--- src/rtl/multicycle_control_unit_if.sv ---
// Control-unit <-> datapath/memory signal bundle for the multi-cycle processor.
// master = control unit, slave = datapath and shared memory side.
interface multicycle_control_unit_if #(
    parameter int unsigned OPCODE_W = 3,
    parameter int unsigned CNT_W    = 16
);
    logic [OPCODE_W-1:0] opcode;
    logic                zero;
    logic                mem_ready;
    logic                mem_req;
    logic                IorD;
    logic                MemRead;
    logic                MemWrite;
    logic                IRWrite;
    logic                PCWrite;
    logic                PCSrc;
    logic                ALUOp;
    logic                ALUSrc;
    logic                RegWrite;
    logic                MemToReg;
    logic                busy;
    logic                illegal;
    logic                mem_error;
    logic [CNT_W-1:0]    retired;

    modport master (
        input  opcode, zero, mem_ready,
        output mem_req, IorD, MemRead, MemWrite, IRWrite, PCWrite, PCSrc, ALUOp, ALUSrc,
               RegWrite, MemToReg, busy, illegal, mem_error, retired
    );

    modport slave (
        output opcode, zero, mem_ready,
        input  mem_req, IorD, MemRead, MemWrite, IRWrite, PCWrite, PCSrc, ALUOp, ALUSrc,
               RegWrite, MemToReg, busy, illegal, mem_error, retired
    );
endinterface

--- src/rtl/multicycle_control_unit.sv ---
// Multi-cycle FETCH/DECODE/EXEC/MEM/WB control FSM with bounded memory handshake.
// Define CU_BRANCH_EN to decode opcode 011 as beq; otherwise 011 is illegal.
module multicycle_control_unit #(
    parameter int unsigned OPCODE_W    = 3,
    parameter int unsigned MEM_TIMEOUT = 8,
    parameter int unsigned CNT_W       = 16
) (
    input  logic                       clk,
    input  logic                       reset,
    multicycle_control_unit_if.master  bus
);
    localparam int unsigned WAIT_W = (MEM_TIMEOUT > 1) ? $clog2(MEM_TIMEOUT) : 1;

    localparam logic [OPCODE_W-1:0] OP_LW  = OPCODE_W'(3'b001);
    localparam logic [OPCODE_W-1:0] OP_SW  = OPCODE_W'(3'b100);
    localparam logic [OPCODE_W-1:0] OP_ADD = OPCODE_W'(3'b010);
`ifdef CU_BRANCH_EN
    localparam logic [OPCODE_W-1:0] OP_BEQ = OPCODE_W'(3'b011);
`endif

    typedef enum logic [2:0] {StReset, StFetch, StDecode, StExec, StMem, StWb} state_e;

    state_e              state_q, state_d;
    logic [OPCODE_W-1:0] op_q, op_d;
    logic [WAIT_W-1:0]   wait_q, wait_d;
    logic [CNT_W-1:0]    retired_q;
    logic                retire, timeout, legal, mem_access;
    logic                op_lw, op_sw, op_add;

    assign op_lw  = (op_q == OP_LW);
    assign op_sw  = (op_q == OP_SW);
    assign op_add = (op_q == OP_ADD);

`ifdef CU_BRANCH_EN
    assign legal = (bus.opcode == OP_LW) || (bus.opcode == OP_SW) || (bus.opcode == OP_ADD) ||
                   (bus.opcode == OP_BEQ);
`else
    assign legal = (bus.opcode == OP_LW) || (bus.opcode == OP_SW) || (bus.opcode == OP_ADD);
`endif

    // Derived from state, not from mem_req, to keep the timeout path loop-free.
    assign mem_access = (state_q == StFetch) || (state_q == StMem);
    assign timeout    = mem_access && !bus.mem_ready && (wait_q == WAIT_W'(MEM_TIMEOUT - 1));
    assign wait_d     = (mem_access && !bus.mem_ready && !timeout) ? wait_q + WAIT_W'(1)
                                                                    : '0;
    assign bus.busy    = (state_q != StReset);
    assign bus.retired = retired_q;

    always_comb begin
        state_d       = state_q;
        op_d          = op_q;
        retire        = 1'b0;
        bus.mem_req   = 1'b0;
        bus.IorD      = 1'b0;
        bus.MemRead   = 1'b0;
        bus.MemWrite  = 1'b0;
        bus.IRWrite   = 1'b0;
        bus.PCWrite   = 1'b0;
        bus.PCSrc     = 1'b0;
        bus.ALUOp     = 1'b0;
        bus.ALUSrc    = 1'b0;
        bus.RegWrite  = 1'b0;
        bus.MemToReg  = 1'b0;
        bus.illegal   = 1'b0;
        bus.mem_error = 1'b0;
        unique case (state_q)
            StReset: state_d = StFetch;
            StFetch: begin
                bus.mem_req = 1'b1;
                bus.MemRead = 1'b1;
                if (bus.mem_ready) begin
                    bus.IRWrite = 1'b1;
                    bus.PCWrite = 1'b1;
                    state_d     = StDecode;
                end else if (timeout) begin
                    bus.mem_error = 1'b1;
                    state_d       = StFetch;
                end
            end
            StDecode: begin
                op_d = bus.opcode;
                if (legal) begin
                    state_d = StExec;
                end else begin
                    bus.illegal = 1'b1;
                    state_d     = StFetch;
                end
            end
            StExec: begin
                bus.ALUOp  = 1'b1;
                bus.ALUSrc = op_lw || op_sw;
                if (op_lw || op_sw) begin
                    state_d = StMem;
                end else if (op_add) begin
                    state_d = StWb;
                end else begin
`ifdef CU_BRANCH_EN
                    if (op_q == OP_BEQ) begin
                        bus.PCWrite = bus.zero;
                        bus.PCSrc   = 1'b1;
                        retire      = 1'b1;
                    end
`endif
                    state_d = StFetch;
                end
            end
            StMem: begin
                bus.mem_req  = 1'b1;
                bus.IorD     = 1'b1;
                bus.MemRead  = op_lw;
                bus.MemWrite = op_sw;
                if (bus.mem_ready) begin
                    if (op_lw) begin
                        state_d = StWb;
                    end else begin
                        retire  = 1'b1;
                        state_d = StFetch;
                    end
                end else if (timeout) begin
                    // Abandon the access; the instruction does not retire.
                    bus.mem_error = 1'b1;
                    state_d       = StFetch;
                end
            end
            StWb: begin
                bus.RegWrite = 1'b1;
                bus.MemToReg = op_lw;
                retire       = 1'b1;
                state_d      = StFetch;
            end
            default: state_d = StReset;
        endcase
    end

    always_ff @(posedge clk or posedge reset) begin
        if (reset) begin
            state_q   <= StReset;
            op_q      <= '0;
            wait_q    <= '0;
            retired_q <= '0;
        end else begin
            state_q   <= state_d;
            op_q      <= op_d;
            wait_q    <= wait_d;
            if (retire) retired_q <= retired_q + CNT_W'(1);
        end
    end
endmodule
--- src/flat_wrapper.sv ---
// flat-port wrapper written by rule: the top's interface ports become plain ports
module multicycle_control_unit_flat 
#(
    parameter int unsigned OPCODE_W    = 3,
    parameter int unsigned MEM_TIMEOUT = 8,
    parameter int unsigned CNT_W       = 16
)
  (clk, reset, bus_opcode, bus_zero, bus_mem_ready, bus_mem_req, bus_IorD, bus_MemRead, bus_MemWrite, bus_IRWrite, bus_PCWrite, bus_PCSrc, bus_ALUOp, bus_ALUSrc, bus_RegWrite, bus_MemToReg, bus_busy, bus_illegal, bus_mem_error, bus_retired);
  multicycle_control_unit_if #(.OPCODE_W(OPCODE_W), .CNT_W(CNT_W)) bus_i ();
  input  logic clk;
  input  logic reset;
  input wire logic [$bits(bus_i.opcode)-1:0] bus_opcode;
  input wire logic [$bits(bus_i.zero)-1:0] bus_zero;
  input wire logic [$bits(bus_i.mem_ready)-1:0] bus_mem_ready;
  output wire logic [$bits(bus_i.mem_req)-1:0] bus_mem_req;
  output wire logic [$bits(bus_i.IorD)-1:0] bus_IorD;
  output wire logic [$bits(bus_i.MemRead)-1:0] bus_MemRead;
  output wire logic [$bits(bus_i.MemWrite)-1:0] bus_MemWrite;
  output wire logic [$bits(bus_i.IRWrite)-1:0] bus_IRWrite;
  output wire logic [$bits(bus_i.PCWrite)-1:0] bus_PCWrite;
  output wire logic [$bits(bus_i.PCSrc)-1:0] bus_PCSrc;
  output wire logic [$bits(bus_i.ALUOp)-1:0] bus_ALUOp;
  output wire logic [$bits(bus_i.ALUSrc)-1:0] bus_ALUSrc;
  output wire logic [$bits(bus_i.RegWrite)-1:0] bus_RegWrite;
  output wire logic [$bits(bus_i.MemToReg)-1:0] bus_MemToReg;
  output wire logic [$bits(bus_i.busy)-1:0] bus_busy;
  output wire logic [$bits(bus_i.illegal)-1:0] bus_illegal;
  output wire logic [$bits(bus_i.mem_error)-1:0] bus_mem_error;
  output wire logic [$bits(bus_i.retired)-1:0] bus_retired;
  assign bus_i.opcode = bus_opcode;
  assign bus_i.zero = bus_zero;
  assign bus_i.mem_ready = bus_mem_ready;
  assign bus_mem_req = bus_i.mem_req;
  assign bus_IorD = bus_i.IorD;
  assign bus_MemRead = bus_i.MemRead;
  assign bus_MemWrite = bus_i.MemWrite;
  assign bus_IRWrite = bus_i.IRWrite;
  assign bus_PCWrite = bus_i.PCWrite;
  assign bus_PCSrc = bus_i.PCSrc;
  assign bus_ALUOp = bus_i.ALUOp;
  assign bus_ALUSrc = bus_i.ALUSrc;
  assign bus_RegWrite = bus_i.RegWrite;
  assign bus_MemToReg = bus_i.MemToReg;
  assign bus_busy = bus_i.busy;
  assign bus_illegal = bus_i.illegal;
  assign bus_mem_error = bus_i.mem_error;
  assign bus_retired = bus_i.retired;
  multicycle_control_unit #(.OPCODE_W(OPCODE_W), .MEM_TIMEOUT(MEM_TIMEOUT), .CNT_W(CNT_W)) u_core (.clk(clk), .reset(reset), .bus(bus_i));
endmodule
--- config.mk ---
export PLATFORM = asap7
export DESIGN_NAME = multicycle_control_unit_flat
export DESIGN_NICKNAME = d
export VERILOG_FILES = /design/src/rtl/multicycle_control_unit_if.sv /design/src/rtl/multicycle_control_unit.sv /design/src/flat_wrapper.sv
export SDC_FILE = /design/constraint.sdc
export NUM_CORES = 1
export LEC_CHECK = 0
export BUFFER_PORTS_ARGS = -buffer_cell BUFx2_ASAP7_75t_R
export CELL_PAD_IN_SITES_DETAIL_PLACEMENT = 1
export CELL_PAD_IN_SITES_GLOBAL_PLACEMENT = 1
export CORE_ASPECT_RATIO = 0.9
export CORE_MARGIN = 1
export CORE_UTILIZATION = 40
export CORNER = BC
export DETAILED_ROUTE_END_ITERATION = 8
export HOLD_SLACK_MARGIN = 6.0
export PLACE_DENSITY = 0.87
export SLEW_MARGIN = 40
export SYNTH_ARGS = -nofsm -noshare
export SYNTH_HDL_FRONTEND = slang
export SYNTH_SLANG_ARGS = --single-unit
--- constraint.sdc ---
# times in ps, capacitances in fF
create_clock -name clk -period 320 [get_ports clk]
set_input_delay 32 -clock clk [delete_from_list [all_inputs] [get_ports clk]]
set_output_delay 32 -clock clk [all_outputs]
set_load 10 [all_outputs]
# Yosys cells after proc, flatten, opt, wreduce, memory -nomap -nowiden
# Cells that the tools add are included.
# op_classes
addsub	2
n_eq_ne	12
mux	27
n_reduce_logical	13
# op_table
operator	count
2-to-1 mux 3 bit	7
adder 16 x 1 -> 16 bit, second input constant	1
2-to-1 mux 1 bit	16
== test 3 bit, second input constant	5
one-hot mux 3 bit (5 select lines)	1
== test 3 x 2 -> 1 bit, second input constant	4
== test 3 x 1 -> 1 bit, second input constant	3
logical OR 1 bit	4
one-hot mux 1 bit (2 select lines)	2
OR reduction 2 bit	2
adder 3 x 1 -> 3 bit, second input constant	1
logical AND 1 bit	3
logical NOT 3 bit	1
nonzero test 3 bit	1
logical NOT 1 bit	2
2-to-1 mux 2 bit	1
# word_totals
out_inout_bits	30
register_bits	25
elab_cells	58

# Logic depth before layout (Yosys ltp)
# Gate-level depths: netlist of run 1.
# depth
ltp_word	7
depth_mapped	7
depth_no_buf	5

# Worst setup path before layout of run 1
# No wires, ideal clock.
# synth_path
kind	reg2out
from	reg u_core.state_q[2]
to	out bus_mem_error
stages_incl_launch_ff	7
t_arrival_ps	214.4
n_path_buf	2
setup_slack_ps	73.6
cell_sequence	DFFASRHQNx1 INVx1 AND3x1 BUFx2 OR2x2 BUFx2 AND3x1
# synth_via
elab_chain_cells	7
elab_cells_between_ends	9
classes_between	eq/ne (2); mux (3); reduce/logical (4)
# synth_rtl
element	line	source
from (decl)	multicycle_control_unit.sv:23	state_e state_q, state_d;
from (signal assigned)	multicycle_control_unit.sv:137	state_q <= StReset;
from (signal assigned)	multicycle_control_unit.sv:142	state_q <= state_d;
== test 3 x 1 -> 1 bit / == test 3 bit (equally long branches)	multicycle_control_unit.sv:42, multicycle_control_unit.sv:66	
logical OR 1 bit	multicycle_control_unit.sv:42	assign mem_access = (state_q == StFetch) || (state_q == StMem);
logical AND 1 bit (2 in series)	multicycle_control_unit.sv:43	assign timeout = mem_access && !bus.mem_ready && (wait_q == WAIT_W'(MEM_TIMEOUT - 1));
2-to-1 mux 1 bit	multicycle_control_unit.sv:75, multicycle_control_unit.sv:119	
2-to-1 mux 1 bit	multicycle_control_unit.sv:71	if (bus.mem_ready) begin
2-to-1 mux 1 bit *	-	
to (decl)	flat_wrapper.sv:28	output wire logic [$bits(bus_i.mem_error)-1:0] bus_mem_error;
# Every way passes the cells marked *; elsewhere a longest branch is shown, timed or not.

# Final worst setup path of run 1
# layout_path
from	reg u_core.retired_q[1] (netlist: u_core.bus.retired[1])
to	reg u_core.retired_q[12] (netlist: u_core.bus.retired[12])
# layout_via
elab_chain_cells	1
# layout_rtl
element	line	source
from (decl)	multicycle_control_unit.sv:26	logic [CNT_W-1:0] retired_q;
from (signal assigned)	multicycle_control_unit.sv:145	if (retire) retired_q <= retired_q + CNT_W'(1);
adder 16 x 1 -> 16 bit	multicycle_control_unit.sv:145	
# No other way between the ends.
# A chain may end at the register's enable or synchronous reset.

==> flow_summary.ini, run 1 <==
[clock_tree]
cts.htree.levels = 1
cts_resized = 0
clock_latency_ps = 37
path_clk_slew_ps = 30
root_buffer = BUFx2
clock_sinks = 25
cts_tree = built
hold_buffers = 0
cts_buffers = 3
cts_setup_buffers = 0
cts_buffer_depth = 2

[worst_hold_path]
hp-class = input port to flop
holdCritStartpoint = bus_opcode[0]
min_to = u_core.op_q[0]
min_path_cells = 2

[sta]
fin_crit_sh = 0.7742
max_slew_margin = 0.5276
grt_setup_unrepaired = no
hold_viol = 0
finalSetupTns_ps = 0
clock.fmax_mhz = 4036
tightest_slew_ps = 151.2
skew_ps = 3.560
final.min_clock_period_ps = 247.8
drv_slew = 0
setup_viol = 0

[cells_and_area]
drive_gt1_frac = 0.3417
seqCellArea_um2 = 9.477
fillCellCount = 345
final_cell_area_um2 = 24.83
fin_cells = 247
fin_nets = 207
area_growth_syn_to_layout_pct = 23.86
multi_input_area_um2 = 8.777
diodes = 0

[grt]
grt_overflow = 0
grt_use_total = 0.05474
grt_pass1_vias = 1377
grt_max_degree = 26
grt_pass1_wl_um = 587

[detailed_routing]
vias = 1378
drc = 0
drtAntennaViolNets = 0
dr.pass1.iters = 3
wl_per_cell_um = 1.389
via_per_inst = 5.579
first_iter_violations = 1
routed_wl_um = 343

[floorplanning]
die_h_um = 8.716
die_x_um = 9.462
core_area_um2 = 47.94
io_pins = 37
die_area_um2 = 82.47
initial_core_util = 0.4182
num_rows = 24

[setup_path]
worstPathMaxFanout = 5
cp_data_required_time_ps = 344
timing.rr.end = u_core.bus.retired[12]
r2r_cells = 5
endpoint_kind = flop
start_kind = flop
crit_type = flop to flop
timing.reg2reg.setup_slack_ps = 72
r2r-start = u_core.bus.retired[1]
cp.arrival_ps = 272

[synth]
synthAdderAreaFrac = 0
netlist_instances = 143
synth-compound-area-share = 0.08873
async_reset_ff_frac = 1.000
ys.flop_type = DFFASRHQNx1
seq_area_frac_synth = 0.4727
yosys.area_share.simple = 0.2196
synth_area_per_cell_um2 = 0.1402
synthesis.area_um2 = 20.05
ys_seq_elements = 25
synthXorXnorAreaFrac = 0.1295
synth_comb_area_leader = simple AND/OR/NAND/NOR gates
ys_types = 21
yosysWarnings = 1

[run_status]
status = finished clean

[pwr]
vdd_ir_drop_max_uv = 3440
p_leak_nw = 12.75
power.total_uw = 521.2
power.density_mw_per_mm2 = 20990

[placed_design]
place_area_um2 = 24.54
hpwl_um = 279.6
dp_cells = 243
gp_congestion = 0.4977
port_buffers = 34

[job]
maxCapViolations = 0
==> stage by stage <==
stage | hold slack [ps] | worst slack, ps | utilization
CTS | 10.86 | 72.24 | 0.5179
global route | 10.53 | 65.41 | 0.5179
global placement | 46.06 | 80.63 | 0.5119
finish | 11.18 | 72.24 | 0.5179
detailed placement | 46.72 | 77.44 | 0.5119
floorplan | 36.88 | 73.60 | -
==> cell usage after synthesis (all sizes together), types with 3 or more instances <==
master	n	area share
INV	29	0.063
DFFASRHQN	25	0.47
AND3	12	0.052
XNOR2	12	0.097
OR3	10	0.044
AND2	8	0.035
OR4	8	0.041
BUF	6	0.022
OAI21	6	0.035
AO21	5	0.022
OA21	4	0.020
XOR2	4	0.032
NAND2	3	0.013
OR2	3	0.013
OR5	3	0.017
==> cell usage in the layout, fill, tap and decap left out <==
cell         Yosys  layout
BUFx2            6      38
OR5x1            3       3
NAND2x1          3       3
DFFASRHQNx1     25      25
AOI21x1          1       1
OAI21x1          6       6
OA211x2          1       1
TIELOx1          1       1
XOR2x2           4       4
OA21x2           4       4
AO21x1           5       5
OR2x2            3       3
OR4x1            8       8
INVx1           29      29
AND3x1          12      12
TIEHIx1          1      25
NOR2x1           1       1
XNOR2x1          2       2
AND2x2           8       8
XNOR2x2         10      10
OR3x1           10      10
==> final cells by class <==
cell class              count  share of cell area
multi-input cells          81              0.3535
well taps                  48             0.05637
inverters                  29             0.05109
repair buffers             34             0.09982
tie cells                  26             0.04580
clock buffers               4             0.01174
flip-flops and latches     25              0.3817
==> state kept, by name, summed over array words and instances, names as in the netlist <==
register            count
u_core.wait_q           3
u_core.bus.retired     16
u_core.op_q             3
u_core.state_q          3
==> routing by layer <==
layer / vias to the layer above / track usage / wire, um
M1: 539 / - / -
M2: 750 / 0.1111 / 131
M3: 63 / 0.1133 / 168
M4: 26 / 0.01949 / 28
M5: 0 / 0.02273 / 15
M6: 0 / 0 / 0
M7: - / 0 / 0
==> critical path, cell delays in order (launching register included) <==
cell and delay, ps:
DFFASRHQNx1 59, OR4x1 41, OR5x1 45, OR4x1 39, OR3x1 27, XNOR2x2 22
==> logic make-up (layout without fill, tap and decap cells) <==
group / count (synthesis) / after routing
buf+inv: 35 / 67
simple gates: 48 / 48
flops: 25 / 25
compound gates: 17 / 17
xor+xnor: 16 / 16
other cells: 2 / 26
==> power breakdown <==
part           internal [mW]  leakage (nW)  switching, mW
sequential             0.130          2.76         0.0379
combinational          0.112          9.81          0.189
clock                 0.0168         0.174         0.0348
total                  0.259          12.7          0.262
==> how the worst max path moves through the flow <==
stage	startpoint	end	depth (start not counted)
detailed placement	u_core.bus.retired[1]	u_core.bus.retired[14]	5
global route	u_core.state_q[2]	bus_mem_error	5
CTS	u_core.state_q[2]	bus_mem_error	5
global placement	u_core.bus.retired[1]	u_core.bus.retired[14]	5
finish	u_core.bus.retired[1]	u_core.bus.retired[12]	5
floorplan	u_core.state_q[2]	bus_mem_error	6
Power figures use the tool's default switching activity.
==> inputs of run 2 (changes only) <==
--- a/config.mk
+++ b/config.mk
@@ -10,11 +10,11 @@
 export CELL_PAD_IN_SITES_GLOBAL_PLACEMENT = 1
 export CORE_ASPECT_RATIO = 0.9
 export CORE_MARGIN = 1
-export CORE_UTILIZATION = 40
+export CORE_UTILIZATION = 38
 export CORNER = BC
 export DETAILED_ROUTE_END_ITERATION = 8
 export HOLD_SLACK_MARGIN = 6.0
-export PLACE_DENSITY = 0.87
+export PLACE_DENSITY = 0.86
 export SLEW_MARGIN = 40
 export SYNTH_ARGS = -nofsm -noshare
 export SYNTH_HDL_FRONTEND = slang
==> constraint.sdc (replaced) <==
# times in ps, capacitances in fF
create_clock -name clk -period 216 [get_ports clk]
set_input_delay 21.6 -clock clk [delete_from_list [all_inputs] [get_ports clk]]
set_output_delay 21.6 -clock clk [all_outputs]
set_load 10 [all_outputs]
==> run 2 against run 1 <==
  * Utilization grew 0.57 points
  * Register-to-register slack got worse by 66 ps
  * Clock power up 57%
  * Setup slack got worse by 69 ps
  * Die area grew 4.1%
  * First-iteration DRC count increased to 11 times the previous value
  * Cell count increased by 8.5%
  * Combinational power rose by 82%
  * Sequential share of layout area down 3.0 points
  * Via count up 7.0%
  * Count of clock-buffer cells in the layout decreased by 1
  * Global-route usage is 0.49 points higher
  * Critical path type is now flop to output port
  * Largest cell class unchanged
  * Largest power group unchanged
==> flow_summary.ini, run 2 (synthesis gave the netlist of run 1 again) <==
[clock_tree]
path_clk_slew_ps = 34
cts_tree = built
cts_buffers = 3
cts_buffer_depth = 2
root_buffer = BUFx2
clock_sinks = 25
cts.htree.levels = 1
clock_latency_ps = 38

[cells_and_area]
fin_util = 0.5237
final_cell_area_um2 = 26.91
mostFrequentLayoutCell = BUFx2
drive_gt1_frac = 0.4266
largest_reg_flops = 16
area_growth_syn_to_layout_pct = 34.26
final_cell_mix = BUFx2 (35), INVx1 (28), DFFASRHQNx1 (25), TIEHIx1 (25), BUFx3 (20)
fin_nets = 226
fillCellCount = 387
diodes = 0

[pwr]
pwr-share-seq = 0.268
p_sw_uw = 414.7
pwr-share-clk = 0.094
power_frac_comb = 0.637
power.total_uw = 857.7
power.density_mw_per_mm2 = 31870
p_leak_nw = 15.11
vdd_ir_drop_max_uv = 4569
internal-power_uw = 443.0
p_sw_frac = 0.4835

[sta]
tightest_slew_ps = 152.5
drv_slew = 0
skew_ps = 3.551
setup_viol = 0
clock.fmax_mhz = 4707
hold_viol = 0
max_slew_margin = 0.5234
fin_crit_sh = 0.9835
final.min_clock_period_ps = 212.4
grt_setup_unrepaired = yes

[setup_path]
start_kind = flop
cp.arrival_ps = 191
worstPathMaxFanout = 5
cp_data_required_time_ps = 194
crit_type = flop to output port
endpoint_kind = output port

[detailed_routing]
drtAntennaViolNets = 0
vias = 1475
via_per_inst = 5.504
wl_per_cell_um = 1.466
first_iter_violations = 11
drc = 0
dr.pass1.iters = 3
routed_wl_um = 393

[floorplanning]
num_rows = 25
die_x_um = 9.656
initial_core_util = 0.3901
die_h_um = 8.890
die_area_um2 = 85.84
core_area_um2 = 51.39
io_pins = 37

[placed_design]
port_buffers = 34
place_area_um2 = 25.60
hpwl_um = 299.9
gp_congestion = 0.4988

[grt]
grt_use_total = 0.05968
grt_pass1_wl_um = 645
grt_overflow = 0
grt_pass1_vias = 1492
grt_max_degree = 26

[run_status]
status = finished clean

[worst_hold_path]
hp-class = input port to flop

[job]
maxCapViolations = 0
-- run 2: through the flow --
step	setup WS (ps)	TNS [ps]	std cells	hold slack [ps]
floorplan	-12.03	-60.33	167	26.48
global placement	11.34	0	255	41.85
detailed placement	8.894	0	255	42.20
CTS	0.2326	0	265	6.057
global route	-3.758	-3.758	268	7.133
finish	3.555	0	268	8.846
-- run 2: path summary, 6_finish.rpt --
path | from | endpoint | slack, ps | cells after the start
worst max register to register | u_core.bus.retired[2] | u_core.bus.retired[12] | 6 | 5
worst max-delay path | u_core.state_q[2] | bus_mem_error | 4 | 5
min in group asynchronous | reset | u_core.bus.retired[2] | 15 | 2
worst min-delay path | bus_opcode[2] | u_core.op_q[2] | 9 | 3
worst min register to register | u_core.bus.retired[14] | u_core.bus.retired[14] | 47 | 2
max in group asynchronous | reset | u_core.bus.retired[6] | 174 | 2
-- run 2: routing by layer --
metal / wire [um] / vias to the layer above / track usage / share of wire
M1: - / 577 / - / -
M2: 152 / 812 / 0.1229 / 0.39
M3: 194 / 61 / 0.1219 / 0.49
M4: 25 / 25 / 0.01773 / 0.064
M5: 20 / 0 / 0.02837 / 0.051
M6: 0 / 0 / 0 / 0
M7: 0 / - / 0 / 0
-- run 2: worst max-delay path, cell delays in order (launching register included) --
cell	delay (ps)
DFFASRHQNx1	53
BUFx3	20
AND3x4	18
OR2x2	21
AND3x4	20
BUFx4f	18
-- run 2: layout make-up --
cell class	count	area (um2)	area share
inverter	29	1.283	0.04767
clock buffer	3	0.2187	0.008126
tap	50	1.458	0.05417
timing repair buffer	53	4.199	0.1560
clock inverter	1	0.08748	0.003250
sequential	25	9.477	0.3521
multi-input combinational	81	9.054	0.3364
tie	26	1.137	0.04225
-- run 2: power groups by stage --
stage | logic, mW | registers, mW | clock network [mW]
2_1_floorplan | 0.406 | 0.240 | 0
3_3_place_gp | 0.494 | 0.240 | 0
3_5_place_dp | 0.497 | 0.241 | 0
4_1_cts | 0.533 | 0.230 | 0.0826
5_1_grt | 0.566 | 0.233 | 0.0871
6_report | 0.547 | 0.230 | 0.0810
-- run 2: timing repair --
action	in CTS	in global routing
resized for setup	4	5
endpoints found under the hold margin	1	1
setup buffers	5	2
setup endpoints to repair	2	7
hold buffers	1	1
pin swaps	0	2
==> inputs of run 3 (changes only) <==
--- a/config.mk
+++ b/config.mk
@@ -14,7 +14,9 @@
 export CORNER = BC
 export DETAILED_ROUTE_END_ITERATION = 8
 export HOLD_SLACK_MARGIN = 6.0
-export PLACE_DENSITY = 0.86
+export MAX_ROUTING_LAYER = M5
+export PLACE_DENSITY = 0.85
+export RECOVER_POWER = 25
 export SLEW_MARGIN = 40
 export SYNTH_ARGS = -nofsm -noshare
 export SYNTH_HDL_FRONTEND = slang
==> run 3 against run 2 <==
  * Via count decreased by 0.27%
  * Non-clock buffer count up 3
  * Clock power is 2% lower
  * Register-to-register slack gained 4 ps
  * Cell count grew 1.1%
  * Power is 3.0% higher
  * Worst hold slack worse by 0.73 ps
  * Critical path type unchanged
  * Largest cell class unchanged
==> flow_summary.ini, run 3 (synthesis gave the netlist of run 1 again) <==
[run_status]
status = finished clean

[sta]
clock.fmax_mhz = 4680
hold_viol = 0
tightest_slew_ps = 152.1
grt_setup_unrepaired = yes
whs_ps = 8.116
final.min_clock_period_ps = 213.7
fin_ws_ps = 2.302
finalSetupTns_ps = 0
fin_crit_sh = 0.9893
drv_slew = 0
setup_viol = 0
max_slew_margin = 0.5248
skew_ps = 3.949

[clock_tree]
cts.htree.levels = 1
cts_buffer_depth = 2
path_clk_slew_ps = 32
cts_buffers = 3
cts_tree = built
root_buffer = BUFx2
clock_latency_ps = 38
clock_sinks = 25

[detailed_routing]
vias = 1471
drc = 0
drtAntennaViolNets = 0
first_iter_violations = 7
via_per_inst = 5.428
wl_per_cell_um = 1.395
dr.pass1.iters = 2
routed_wl_um = 378

[cells_and_area]
largest_reg_flops = 16
fillCellCount = 386
drive_gt1_frac = 0.4299
fin_nets = 229
mostFrequentLayoutCell = BUFx2
diodes = 0
final_cell_area_um2 = 27.38
area_growth_syn_to_layout_pct = 36.59
final_cell_mix = BUFx2 (36), INVx1 (28), DFFASRHQNx1 (25), TIEHIx1 (25), BUFx3 (22)

[job]
maxCapViolations = 0

[floorplanning]
die_h_um = 8.890
io_pins = 37
core_area_um2 = 51.39
die_x_um = 9.656
initial_core_util = 0.3901
num_rows = 25
die_area_um2 = 85.84

[placed_design]
port_buffers = 34
dp_slack_ps = 11.11
gp_congestion = 0.5368
hpwl_um = 299.8
place_area_um2 = 25.86

[pwr]
p_leak_nw = 15.69
pwr-share-clk = 0.090
p_sw_frac = 0.4748
pwr-share-seq = 0.259
power.total_uw = 883.4
internal-power_uw = 464.0
p_sw_uw = 419.5
vdd_ir_drop_max_uv = 5547
power_frac_comb = 0.651
power.density_mw_per_mm2 = 32260

[setup_path]
endpoint_kind = output port
crit_chain = BUFx3 -> AND3x4 -> OR2x6 -> AND3x4 -> BUFx12f
critPathSlowestCell = DFFASRHQNx1
max_stage_delay_ps = 57
timing.rr.end = u_core.bus.retired[14]
cp_data_required_time_ps = 194
cp_common_cell = AND3x4
r2r-start = u_core.bus.retired[1]
start_kind = flop
worstPathMaxFanout = 5
timing.reg2reg.setup_slack_ps = 9
r2r_cells = 5
cp.arrival_ps = 192
crit_type = flop to output port

[worst_hold_path]
holdCritStartpoint = bus_mem_ready
hp-class = input port to flop
min_path_cells = 3
min_to = u_core.wait_q[1]

[grt]
grt_overflow = 0
m3_usage = 0.1193
grt_pass1_vias = 1482
use_m4 = 0.01429
gr-usage-m2 = 0.1196
grt_use_total = 0.07428
grt_pass1_wl_um = 625
top_usage_layer = M2
grt_max_degree = 26
-- run 3: worst max path at each step --
stage / slack (ps) / startpoint / cells past startpoint / end
2_1_floorplan: -12 / u_core.bus.retired[1] / 5 / u_core.bus.retired[12]
3_3_place_gp: 12 / u_core.bus.retired[1] / 5 / u_core.bus.retired[12]
3_5_place_dp: 11 / u_core.bus.retired[1] / 5 / u_core.bus.retired[12]
4_1_cts: 2 / u_core.state_q[2] / 5 / bus_mem_error
5_1_grt: -4 / u_core.state_q[1] / 5 / bus_mem_error
6_report: 2 / u_core.state_q[1] / 5 / bus_mem_error
-- run 3: area by class of cell --
cell class              instances  area, um2  area share
clock buffers                   3     0.2187    0.007987
well taps                      50      1.458     0.05325
flip-flops and latches         25      9.477      0.3461
clock inverters                 1    0.08748    0.003195
repair buffers                 56      4.593      0.1677
multi-input cells              81      9.127      0.3333
inverters                      29      1.283     0.04686
tie cells                      26      1.137     0.04153
-- run 3: through the flow --
stage | util | std cells
detailed placement | 0.5033 | 258
finish | 0.5328 | 271
global route | 0.5328 | 271
floorplan | - | 167
global placement | 0.5033 | 258
CTS | 0.5231 | 267
-- run 3: power groups by stage --
stage / registers (mW) / clock network [mW] / logic [mW]
floorplan: 0.240 / 0 / 0.406
global placement: 0.237 / 0 / 0.507
detailed placement: 0.239 / 0 / 0.511
CTS: 0.230 / 0.0809 / 0.555
global route: 0.232 / 0.0853 / 0.595
finish: 0.228 / 0.0796 / 0.575
-- run 3: per-layer routing --
metal	vias to the layer above	wire length, um
M1	582	-
M2	805	146
M3	62	189
M4	22	23
M5	0	18
M6	0	0
M7	-	0
-- run 3: what timing repair did --
item                                    4_1_cts  5_1_grt
endpoints found under the setup margin        2        5
endpoints found under the hold margin         1        0
setup buffers                                 4        4
cloned                                        0        0
resized for setup                             6        3
pin swaps                                     1        5
hold buffers                                  1        0
-- run 3: worst max-delay path: cells and delay by family (launching register included) --
family	cells	cell delay [ps]
flops	1	57
simple gates	3	59
buf+inv	2	36
